$ cat config.mk
export PLATFORM = asap7
export DESIGN_NAME = mem_ctrl
export DESIGN_NICKNAME = d
export VERILOG_FILES = /design/src/rtl/mem_ctrl_pkg.sv /design/src/rtl/mem_ctrl.sv
export SDC_FILE = /design/constraint.sdc
export NUM_CORES = 1
export LEC_CHECK = 0
export BUFFER_PORTS_ARGS = -buffer_cell BUFx3_ASAP7_75t_R
export CAP_MARGIN = 20
export CORE_MARGIN = 1
export CORE_UTILIZATION = 45
export CORNER = BC
export CTS_BUF_LIST = BUFx4_ASAP7_75t_R BUFx8_ASAP7_75t_R BUFx16f_ASAP7_75t_R
export DETAILED_ROUTE_END_ITERATION = 8
export GPL_TIMING_DRIVEN = 0
export PLACE_DENSITY = 0.77
export SYNTH_ARGS = -nofsm -noshare
export SYNTH_HDL_FRONTEND = slang
export SYNTH_SLANG_ARGS = --single-unit
$ cat constraint.sdc
# times in ps, capacitances in fF
create_clock -name iCLK -period 230 [get_ports iCLK]
set_input_delay 46 -clock iCLK [delete_from_list [all_inputs] [get_ports iCLK]]
set_output_delay 46 -clock iCLK [all_outputs]
set_load 2 [all_outputs]
$ cat src/rtl/mem_ctrl_pkg.sv
// Shared widths, FSM state encoding and strobe decode for the memory access sequencer.
// Latency: n/a (declarations and a pure combinational helper only).
// Backpressure: n/a.
package mem_ctrl_pkg;

  localparam int WORD_W = 12;
  localparam int ADDR_W = 12;

  typedef enum logic [2:0] {
    ST_IDLE    = 3'd0,
    ST_SETUP   = 3'd1,
    ST_ACCESS  = 3'd2,
    ST_HOLD    = 3'd3,
    ST_RECOVER = 3'd4
  } state_e;

  // Request captured on acceptance; drives the memory buses for the whole cycle.
  typedef struct packed {
    logic              we;
    logic [ADDR_W-1:0] addr;
    logic [WORD_W-1:0] wdata;
  } req_t;

  // Memory strobes for a given state, returned as {csel_n, wr_en_n}.
  // Write enable is only asserted in ACCESS, so it falls with chip select
  // and releases one cycle before chip select (which is still low in HOLD).
  function automatic logic [1:0] strobes(input state_e st, input logic we);
    logic [1:0] s;
    s = 2'b11;
    case (st)
      ST_ACCESS: s = {1'b0, ~we};
      ST_HOLD:   s = 2'b01;
      default:   s = 2'b11;
    endcase
    return s;
  endfunction

endpackage

$ cat src/rtl/mem_ctrl.sv
// Sequences one CPU read/write into a timed async-memory cycle: setup, CS low for ACC_CYCLES, hold, recover.
// Latency: request accepted on edge 0, oACK and read data in cycle ACC_CYCLES+2, idle again at ACC_CYCLES+4.
// Backpressure: none queued; iREQ is only sampled while oBUSY=0, requests seen while busy are dropped.
//
// Ports:
//   iCLK, iRSTn                : clock, asynchronous active-low reset
//   iREQ, iWE, iADDR, iWDATA   : single-cycle request, sampled in IDLE only
//   oBUSY, oACK, oRDATA        : busy flag, one-cycle completion pulse, registered read data
//   oM_ADDR, oM_DATA           : memory address / data-in buses (held for the whole transaction)
//   oM_CSELn, oM_WR_ENn        : registered active-low chip select / write enable
//   iM_DATA                    : memory data-out bus
module mem_ctrl
  import mem_ctrl_pkg::*;
#(
  parameter int ACC_CYCLES = 4
) (
  input  logic              iCLK,
  input  logic              iRSTn,
  input  logic              iREQ,
  input  logic              iWE,
  input  logic [ADDR_W-1:0] iADDR,
  input  logic [WORD_W-1:0] iWDATA,
  output logic              oBUSY,
  output logic              oACK,
  output logic [WORD_W-1:0] oRDATA,
  output logic [ADDR_W-1:0] oM_ADDR,
  output logic [WORD_W-1:0] oM_DATA,
  output logic              oM_CSELn,
  output logic              oM_WR_ENn,
  input  logic [WORD_W-1:0] iM_DATA
);

  localparam int              CNT_W    = $clog2(ACC_CYCLES + 1);
  localparam logic [CNT_W-1:0] CNT_LAST = CNT_W'(ACC_CYCLES - 1);
  localparam logic [CNT_W-1:0] CNT_MAX  = CNT_W'(ACC_CYCLES);

  state_e            state_q, state_d;
  logic [CNT_W-1:0]  cnt_q, cnt_d;
  req_t              req_q, req_d;
  logic [WORD_W-1:0] rdata_q, rdata_d;
  logic              csel_n_q, csel_n_d;
  logic              wr_en_n_q, wr_en_n_d;
  logic              ack_q, ack_d;
  logic              busy_q, busy_d;

  always_comb begin
    state_d = state_q;
    cnt_d   = cnt_q;
    req_d   = req_q;
    rdata_d = rdata_q;

    case (state_q)
      ST_IDLE: begin
        if (iREQ) begin
          state_d = ST_SETUP;
          req_d   = '{we: iWE, addr: iADDR, wdata: iWDATA};
        end
      end
      ST_SETUP: begin
        cnt_d   = '0;
        state_d = ST_ACCESS;
      end
      ST_ACCESS: begin
        // Saturating increment: the counter tops out at ACC_CYCLES and never wraps.
        if (cnt_q != CNT_MAX) begin
          cnt_d = cnt_q + CNT_W'(1);
        end
        if (cnt_q == CNT_LAST) begin
          state_d = ST_HOLD;
          // Memory access time has elapsed by the end of the last ACCESS cycle.
          if (!req_q.we) begin
            rdata_d = iM_DATA;
          end
        end
      end
      ST_HOLD:    state_d = ST_RECOVER;
      ST_RECOVER: state_d = ST_IDLE;
      default:    state_d = ST_IDLE;
    endcase

    // Outputs are decoded from the next state so every output is a flop
    // that is valid in the same cycle as the state it belongs to.
    {csel_n_d, wr_en_n_d} = strobes(state_d, req_d.we);
    ack_d                 = (state_d == ST_HOLD);
    busy_d                = (state_d != ST_IDLE);
  end

  always_ff @(posedge iCLK or negedge iRSTn) begin
    if (!iRSTn) begin
      state_q   <= ST_IDLE;
      cnt_q     <= '0;
      req_q     <= '0;
      rdata_q   <= '0;
      csel_n_q  <= 1'b1;
      wr_en_n_q <= 1'b1;
      ack_q     <= 1'b0;
      busy_q    <= 1'b0;
    end else begin
      state_q   <= state_d;
      cnt_q     <= cnt_d;
      req_q     <= req_d;
      rdata_q   <= rdata_d;
      csel_n_q  <= csel_n_d;
      wr_en_n_q <= wr_en_n_d;
      ack_q     <= ack_d;
      busy_q    <= busy_d;
    end
  end

  assign oBUSY     = busy_q;
  assign oACK      = ack_q;
  assign oRDATA    = rdata_q;
  assign oM_ADDR   = req_q.addr;
  assign oM_DATA   = req_q.wdata;
  assign oM_CSELn  = csel_n_q;
  assign oM_WR_ENn = wr_en_n_q;

endmodule

==> impl_metrics.csv, run 1 <==
group,metric,value,unit
worst_setup_path,cp_top_family,"flip-flops",
grt,gr-total-overflow,0,
synthesis,syn_area,32.2,µm²
synthesis,postSynthCellCount,228,
worst_setup_path,cp_slowest_stage_delay,64,ps
worst_setup_path,required,260,ps
synthesis,yosysTopAreaCellShare,55.4,%
final_layout,drive_above_1_share,38.0,%
flow_run,maxCapViolations,0,
synthesis,synthFlopType,"DFFASRHQNx1",
sta,relSlewSlack,63.7,%
final_layout,fillers,414,
synthesis,yosysUniqueCellTypes,24,
sta,slew_violations,0,
floorplan,core_area,70.5,µm²
floorplan,die_x,10.5,µm
clock_network,clock_sinks,47,
final_layout,fin_util,62.2,%
min_path,hold_path_class,"in2reg",
sta,setup_viol,0,
routing,drt_iter0_drc,63,
clock_network,h-tree-depth,2,
final_layout,diodes,0,
clock_network,cts_tree,"built",
power,power.static_leakage,20.6,nW
sta,finalCritPeriodShare,79.7,%
synthesis,ys_top_cells_by_count,"DFFASRHQNx1 (47), INVx1 (46), AO21x1 (34), BUFx2 (27), NOR2x1 (24)",
grt,grt_use_total,7.01,%
clock_network,post-cts-setup-buffer-count,0,
sta,post-route-min-period,183,ps
sta,rsz0062_at_grt,"no",
synthesis,yosysWarnings,1,
routing,wl_per_cell,1.39,µm
floorplan,initial_utilization,45.6,%
routing,antenna_left,0,
sta,tns,0,ps
worst_setup_path,crit_type,"reg2reg",
sta,hold_viol,0,
routing,wl,588,µm
worst_setup_path,path_buf_inv,2,
sta,clock.fmax,5460,MHz
floorplan,die_area,109,µm²
clock_network,path_clk_slew,21,ps
routing,drtPass1Iterations,2,
synthesis,ys_ff_latch,47,
sta,skew,2.74,ps
floorplan,die_h,10.5,µm
final_layout,stdcell_count,423,
floorplan,pin_count,80,
routing,m2_length,217,µm
clock_network,cts_root_buf,"BUFx4",
grt,grt_pass1_wl,1010,µm
clock_network,max-clock-path-buffers,2,
routing,num_vias,2259,
synthesis,synth.most_common_cell,"DFFASRHQNx1",
place,routabilityCongestion,0.530,
worst_setup_path,critPathLaunch,"state_q[1]",
routing,wl_m4,54,µm
worst_setup_path,worstPathMaxFanout,10,
sta,finalWorstSetupSlack,46.8,ps
final_layout,fin_nets,400,
min_path,hp-start,"iADDR[6]",
sta,timing.hold.ws,11.8,ps
synthesis,yosysTopAreaCell,"DFFASRHQNx1",
worst_setup_path,crit_slowest_cell,"DFFASRHQNx1",
worst_setup_path,path_cells,"INVx4 -> AND5x2 -> BUFx6f -> AND3x1 -> AO21x2",
outcome,outcome,"complete, no violations",
grt,grt_pass1_vias,2243,
clock_network,cts_buffers,5,
power,powerDensity,38100,mW/mm²
place,dpl_worst_slack,49.8,ps
synthesis,syn_avg_cell_area,0.141,µm²
grt,grt_max_degree,48,
routing,drc_errors,0,
clock_network,clock_latency,43,ps
place,dp.cells,415,
synthesis,yosys-top-cells-area,"DFFASRHQNx1 (55%), AO21x1 (9.2%), NOR2x1 (6.5%), INVx1 (6.3%), BUFx2 (6.1%)",
place,hpwl,453,µm
floorplan,rows,31,
worst_setup_path,endpoint_kind,"flip-flop",
worst_setup_path,start_kind,"flip-flop",
worst_setup_path,arrival,214,ps
final_layout,layout-area-overhead-vs-synth,36.3,%
place,portBuffers,79,
routing,wl_m3,268,µm
clock_network,cts_resized,0,
power,vdd_drop_max,7.14,mV
synthesis,async_flop_share,100,%
clock_network,ctsHoldBuffers,0,
synthesis,ys_seq_area_share,55.4,%
sta,worst_pin_slew,116,ps
routing,vias_per_cell,5.34,
worst_setup_path,worstReg2RegStart,"state_q[1]",
## state kept, by name (all words and copies together), names as in the netlist
signal and cells:
oRDATA 12, oBUSY 1, oM_DATA 12, oACK 1
cnt_q 3, oM_WR_ENn 1, oM_CSELn 1, req_q 1
oM_ADDR 12, state_q 3
## path summary, 6_finish.rpt
kind                                to  slack, ps  cells after the start
hold / removal              oM_ADDR[6]         12                      2
max in group asynchronous     oM_CSELn        158                      1
hold reg to reg              oRDATA[6]         49                      2
setup / recovery             oRDATA[4]         47                      5
min in group asynchronous  oM_DATA[10]         13                      1
setup reg to reg             oRDATA[4]         47                      5
## per-stage QoR
step / cell area (µm²) / total power, W
2_1_floorplan: 34.2 / 0.00122
3_5_place_dp: 42.9 / 0.00149
4_1_cts: 43.8 / 0.00168
5_1_grt: 43.8 / 0.00174
6_report: 43.8 / 0.00167
3_3_place_gp: 42.9 / 0.00148
## final cells by class
class	count	area (µm²)	share of cell area (%)
clock inverters	1	0.0875	0.200
clock buffers	7	0.860	1.96
flip-flops and latches	47	17.8	40.6
tie cells	47	2.06	4.69
plain buffers	35	2.99	6.82
well taps	62	1.81	4.12
multi-input cells	97	9.16	20.9
inverters	48	2.16	4.92
repair buffers	79	6.91	15.8
## layer usage
layer | GRT usage, % | vias to the layer above | share of wire, %
M5 | 3.63 | 0 | 7.8
M1 | - | 889 | -
M3 | 13.1 | 136 | 46
M6 | 0 | 0 | 0
M7 | 0 | - | 0
M2 | 15.3 | 1176 | 37
M4 | 2.79 | 58 | 9.2
## power breakdown
| group | leakage [nW] | internal (W) | switching, W |
|---|---|---|---|
| Sequential | 5.29 | 0.000506 | 0.0000991 |
| Clock | 0.750 | 0.0000941 | 0.0000991 |
| Combinational | 14.6 | 0.000483 | 0.000389 |
| Total | 20.6 | 0.00108 | 0.000587 |
## layout by cell type (no fill, tap or decap)
master,instances
AND3x1,12
AND4x1,2
AND5x2,1
AO21x1,34
AO21x2,5
AO22x1,1
AOI211x1,1
AOI21x1,3
BUFx2,27
BUFx3,80
BUFx4,5
BUFx4f,3
BUFx6f,4
BUFx8,2
DFFASRHQNx1,47
INVx1,46
INVx2,1
INVx4,2
NAND2x1,4
NOR2x1,24
OA211x2,1
OA21x2,3
OR2x2,2
OR3x1,3
TIEHIx1,47
XOR2x2,1
## cell families (layout without fill, tap and decap cells)
logic type                count (synthesis)  after routing  synth area share (%)
AOI/OAI and AO/OA                        48             48                  14.2
and+or+nand+nor                          48             48                  13.8
DFF                                      47             47                  55.4
xor gates and xnor gates                  1              1                 0.499
other                                     1             47                 0.136
buffers and inverters                    83            170                  16.0
Note: power is estimated with default switching activity, not from simulation.
==> run 2: changes to the inputs <==
PLACE_DENSITY = 0.8   (was 0.77)
clock period = 157 ps   (was 230 ps; I/O delays follow)
==> run 2 against run 1 <==
- sequential power grew 42%
- wire length grew 7.7%
- critical endpoint is now oRDATA[7]
- combinational power grew 66%
- register-to-register slack lost 46 ps
- largest power group unchanged
- critical path depth is the same
- cell count grew 9.2%
- first-iteration DRC count shrank 22%
- clock power grew 25%
- sequential share of layout area shrank 2.9 points
==> impl_metrics.csv, run 2 (synthesis gave the netlist of run 1 again) <==
group,metric,value,unit
outcome,outcome,"complete, no violations",
sta,finalWorstSetupSlack,0.600,ps
worst_setup_path,cp_top_family,"simple AND/OR/NAND/NOR gates",
floorplan,pin_count,80,
power,vdd_drop_max,11.6,mV
sta,post-route-min-period,156,ps
clock_network,cts_buffers,5,
power,power,0.00255,W
grt,grt_use_total,7.17,%
routing,vias_per_cell,5.27,
grt,gr-total-overflow,0,
grt,grt_pass1_wl,1020,µm
final_layout,layout-area-overhead-vs-synth,46.6,%
worst_setup_path,endpoint_kind,"flip-flop",
routing,drt_iter0_drc,49,
grt,grt_max_degree,48,
floorplan,die_h,10.5,µm
floorplan,initial_utilization,45.6,%
final_layout,stdcell_count,462,
sta,tns,0,ps
worst_setup_path,crit_type,"reg2reg",
place,dpl_worst_slack,-15.4,ps
grt,grt_pass1_vias,2348,
final_layout,mostFrequentLayoutCell,"BUFx3",
clock_network,max-clock-path-buffers,2,
floorplan,die_x,10.5,µm
worst_setup_path,start_kind,"flip-flop",
power,powerDensity,54100,mW/mm²
sta,setup_viol,0,
routing,drtPass1Iterations,2,
sta,relSlewSlack,64.8,%
worst_setup_path,path_buf_inv,1,
routing,drc_errors,0,
clock_network,clock_sinks,47,
final_layout,drive_above_1_share,44.0,%
place,hpwl,453,µm
clock_network,cts_tree,"built",
routing,num_vias,2433,
floorplan,die_area,109,µm²
floorplan,rows,31,
sta,hold_viol,0,
floorplan,core_area,70.5,µm²
place,portBuffers,79,
place,dp.cells,415,
worst_setup_path,cp_slowest_stage_delay,48,ps
worst_setup_path,crit_slowest_cell,"DFFASRHQNx1",
worst_setup_path,arrival,186,ps
sta,slew_violations,0,
clock_network,clock_latency,42,ps
sta,finalCritPeriodShare,99.6,%
worst_setup_path,required,186,ps
final_layout,final_cell_mix,"BUFx3 (108), DFFASRHQNx1 (47), TIEHIx1 (47), INVx1 (46), BUFx2 (35)",
final_layout,fin_nets,439,
sta,worst_pin_slew,113,ps
sta,rsz0062_at_grt,"yes",
worst_setup_path,worstPathMaxFanout,4,
place,routabilityCongestion,0.544,
clock_network,path_clk_slew,19,ps
flow_run,maxCapViolations,0,
sta,skew,2.41,ps
sta,clock.fmax,6390,MHz
routing,wl_per_cell,1.37,µm
routing,wl,633,µm
routing,antenna_left,0,
clock_network,cts_root_buf,"BUFx4",
clock_network,h-tree-depth,2,
min_path,hold_path_class,"in2async",
power,power.static_leakage,23.7,nW
worst_setup_path,path_cells,"NOR2x1 -> AND5x2 -> BUFx3 -> AND3x1 -> AO21x1",
final_layout,diodes,0,
==> run 2: cell types whose count changed in the layout (fill, tap and decap cells not counted) <==
cell | before | now
BUFx3 | 80 | 108
BUFx8 | 2 | 0
BUFx4f | 3 | 2
BUFx6f | 4 | 8
INVx2 | 1 | 2
BUFx4 | 5 | 6
BUFx2 | 27 | 35
==> run 2: final cells by class <==
class | instances | area [µm²]
repair buffers | 132 | 11.3
clock inverters | 2 | 0.146
flip-flops and latches | 47 | 17.8
plain buffers | 21 | 2.14
well taps | 62 | 1.81
clock buffers | 6 | 0.612
fillers | 376 | 23.4
tie cells | 47 | 2.06
multi-input cells | 97 | 9.16
inverters | 48 | 2.16
==> run 2: metal layers <==
layer | track usage [%] | routed length [µm]
M2 | 15.3 | 232
M3 | 14.5 | 304
M4 | 2.28 | 52
M5 | 3.17 | 43
M6 | 0 | 0
M7 | 0 | 0
==> run 2: worst paths after layout <==
kind | start | end | slack [ps] | cells past startpoint
worst max-delay path | cnt_q[0] | oRDATA[7] | 0.6 | 5
worst min-delay path | iRSTn | cnt_q[1] | 1 | 1
worst max register to register | cnt_q[0] | oRDATA[7] | 0.6 | 5
worst min register to register | oRDATA[11] | oRDATA[11] | 48 | 2
max in group asynchronous | iRSTn | oM_WR_ENn | 112 | 1
min in group iCLK | iWDATA[9] | oM_DATA[9] | 6 | 4
==> run 2: power by group <==
part           internal [W]  switching, W
Combinational      0.000820      0.000628
Clock             0.0000979      0.000143
Sequential         0.000742      0.000120
==> run 2: stage by stage <==
stage | hold WS [ps] | instance area (µm²) | util, %
after floorplan | 5.61 | 34.2 | -
after global placement | 45.2 | 42.9 | 60.8
after detailed placement | 45.3 | 42.9 | 60.8
after CTS | 0.168 | 46.5 | 65.9
after global routing | 4.73 | 47.2 | 66.9
final | 1.44 | 47.2 | 66.9
==> run 2: what timing repair did <==
action / CTS / global route
setup endpoints to repair: 44 / 61
setup buffers: 12 / 17
hold buffers: 23 / 1
pin swaps: 5 / 5
resized for setup: 4 / 3
endpoints found under the hold margin: 23 / 1
==> run 3: changes to the inputs <==
ABC_AREA = 1   (was default)
CAP_MARGIN = 10   (was 20)
PLACE_DENSITY = 0.78   (was 0.8)
==> run 3 against run 2 <==
- the run now ends with hold timing unresolved
- total power up 8.3%
- hold slack lost 2.2 ps
- count of clock-buffer cells in the layout did not move
- cell count rose by 6.9%
==> impl_metrics.csv, run 3 <==
group,metric,value,unit
outcome,outcome,"finished, violations left",
outcome,violations,"hold timing",
grt,grt_pass1_wl,1180,µm
final_layout,diodes,0,
routing,num_vias,2591,
worst_setup_path,arrival,186,ps
worst_setup_path,crit_slowest_cell,"DFFASRHQNx1",
clock_network,max-clock-path-buffers,2,
synthesis,synth.most_common_cell,"DFFASRHQNx1",
synthesis,syn_avg_cell_area,0.152,µm²
sta,timing.hold.ws,-0.811,ps
power,powerDensity,50400,mW/mm²
routing,m2_length,239,µm
synthesis,yosysWarnings,1,
grt,grt_pass1_vias,2669,
grt,grt_max_degree,48,
clock_network,cts_root_buf,"BUFx4",
routing,vias_per_cell,5.24,
sta,slew_violations,0,
power,vdd_drop_max,11.5,mV
synthesis,yosysTopAreaCell,"DFFASRHQNx1",
clock_network,clock_sinks,47,
place,place_area,49.3,µm²
routing,wl_m4,64,µm
worst_setup_path,start_kind,"flip-flop",
synthesis,yosys-top-cells-area,"DFFASRHQNx1 (47%), NAND3x2 (7.6%), NOR2x1 (6.9%), NAND2x2 (5.7%), AO21x1 (5.5%)",
clock_network,clock_latency,43,ps
synthesis,syn_area,38.3,µm²
floorplan,initial_utilization,46.8,%
min_path,hold_path_class,"in2async",
sta,finalCritPeriodShare,99.3,%
floorplan,core_area,81.8,µm²
flow_run,maxCapViolations,0,
routing,wl,717,µm
power,power.static_leakage,31.7,nW
final_layout,layout-area-overhead-vs-synth,43.2,%
worst_setup_path,r2r-end,"oRDATA[8]",
synthesis,synthFlopType,"DFFASRHQNx1",
routing,wl_per_cell,1.45,µm
power,p_int,0.00166,W
grt,busiest_layer,"M3",
final_layout,final_cell_area,54.8,µm²
power,sw_frac_of_total,39.9,%
synthesis,ys_ff_latch,47,
routing,drt_iter0_drc,59,
final_layout,mostFrequentLayoutCell,"BUFx3",
worst_setup_path,worstReg2RegStart,"state_q[1]",
clock_network,path_clk_slew,22,ps
worst_setup_path,path_cells,"BUFx3 -> INVx4 -> NAND2x2 -> NOR2x2 -> NAND2x2 -> BUFx6f -> OAI21x1 -> NAND2x2",
sta,setup_viol,0,
worst_setup_path,worstPathMaxFanout,5,
clock_network,h-tree-depth,2,
sta,hold_viol,1,
worst_setup_path,r2r_setup_slack,1,ps
sta,worst_pin_slew,115,ps
place,hpwl,511,µm
floorplan,pin_count,80,
routing,wl_m3,369,µm
worst_setup_path,cp_slowest_stage_delay,45,ps
routing,drc_errors,0,
grt,grt_use_total,7.27,%
sta,skew,3.11,ps
final_layout,final_cell_mix,"BUFx3 (115), DFFASRHQNx1 (47), TIEHIx1 (47), INVx1 (44), BUFx2 (27)",
sta,clock.fmax,6410,MHz
grt,gr-total-overflow,0,
synthesis,ys_top_cells_by_count,"DFFASRHQNx1 (47), INVx1 (45), NOR2x1 (30), BUFx2 (27), AO21x1 (24)",
power,seqPwrFrac,29.4,%
final_layout,fin_nets,467,
power,p_switching,0.00110,W
floorplan,die_x,11.2,µm
sta,tns,0,ps
floorplan,rows,33,
floorplan,die_area,126,µm²
synthesis,async_flop_share,100,%
power,power_frac_comb,60.9,%
synthesis,yosysTopAreaCellShare,46.6,%
worst_setup_path,required,187,ps
sta,rsz0062_at_grt,"yes",
place,routabilityCongestion,0.521,
final_layout,drive_above_1_share,48.8,%
grt,use_m3,15.5,%
floorplan,die_h,11.2,µm
sta,relSlewSlack,64.2,%
synthesis,ys_seq_area_share,46.6,%
grt,grt_use_m4,2.26,%
routing,antenna_left,0,
clock_network,cts_buffers,5,
routing,drtPass1Iterations,3,
sta,post-route-min-period,156,ps
synthesis,yosysUniqueCellTypes,24,
place,portBuffers,79,
worst_setup_path,ff2ff_path_depth,8,
worst_setup_path,cpMostUsedCell,"NAND2x2",
worst_setup_path,endpoint_kind,"flip-flop",
power,pwr-share-clk,9.7,%
power,power,0.00276,W
grt,m2_usage,14.6,%
clock_network,cts_tree,"built",
worst_setup_path,crit_type,"reg2reg",
worst_setup_path,critPathLaunch,"state_q[1]",
worst_setup_path,endpoint,"oRDATA[8]",
synthesis,postSynthCellCount,252,
==> run 3: cell count changes in the layout (fill, tap and decap cells not counted), moves of 6 or more <==
cell	previous run	this run
NAND3x2	0	10
NAND2x2	0	15
BUFx3	108	115
BUFx2	35	27
AND3x1	12	0
NOR2x2	0	13
NAND2x1	4	10
AO21x1	34	24
OAI21x1	0	15
==> run 3: how the worst min path moves through the flow <==
| stage | from | end | slack (ps) | cells past startpoint |
|---|---|---|---|---|
| final | iRSTn | cnt_q[1] | -0.8 | 1 |
| after global routing | iM_DATA[2] | oRDATA[2] | 0.5 | 3 |
| after CTS | iM_DATA[2] | oRDATA[2] | 0.2 | 3 |
| after detailed placement | iWDATA[6] | oM_DATA[6] | 45 | 2 |
| after global placement | iADDR[4] | oM_ADDR[4] | 45 | 2 |
| after floorplan | iRSTn | oM_CSELn | 6 | 0 |
==> run 3: power groups by stage <==
stage / Clock (W) / Combinational, W / Sequential (W)
after floorplan: 0 / 0.00107 / 0.000853
after global placement: 0 / 0.00143 / 0.000862
after detailed placement: 0 / 0.00144 / 0.000867
after CTS: 0.000272 / 0.00167 / 0.000813
after global routing: 0.000284 / 0.00175 / 0.000824
final: 0.000267 / 0.00168 / 0.000812
==> run 3: cell type report <==
| type | count | area, µm² |
|---|---|---|
| Clock inverter | 2 | 0.175 |
| Buffer | 12 | 1.85 |
| Inverter | 47 | 2.13 |
| Tie cell | 47 | 2.06 |
| Clock buffer | 6 | 0.685 |
| Timing Repair Buffer | 145 | 12.7 |
| Multi-Input combinational cell | 122 | 15.5 |
| Fill cell | 419 | 27.0 |
| Tap cell | 66 | 1.92 |
| Sequential cell | 47 | 17.8 |
==> run 3: per-stage QoR <==
step	util (%)	worst slack, ps	std cells
detailed placement	60.3	-19.5	443
global route	67.0	-3.67	494
global placement	60.3	-18.8	443
floorplan	-	-11.3	298
CTS	66.8	0.114	503
finish	67.0	1.11	494
==> run 3: critical path: cells and delay by family, from the launching register on <==
family / cells / cell delay (ps)
buf+inv: 3 / 40
flops: 1 / 45
compound gates: 1 / 11
simple gates: 4 / 44
==> run 3: timing repair <==
| action | 4_1_cts | 5_1_grt |
|---|---|---|
| endpoints found under the hold margin | 25 | 1 |
| setup buffers | 26 | 10 |
| endpoints found under the setup margin | 58 | 60 |
| cloned | 3 | 2 |
| pin swaps | 4 | 21 |
| resized for setup | 8 | 15 |
| hold buffers | 25 | 1 |
==> run 3: metal layers <==
metal	part of all wire, %	up-vias
M5	5.9	0
M2	33	1367
M7	0	-
M6	0	0
M1	-	1027
M4	8.9	55
M3	51	142
==> run 3: logic make-up after synthesis <==
logic type             after synthesis  share of synthesized area, %
buffers and inverters               83                          14.4
AND/OR/NAND/NOR                     78                          27.6
flip-flops                          47                          46.6
AO/OA/AOI/OAI                       43                          11.4
other                                1                         0.114
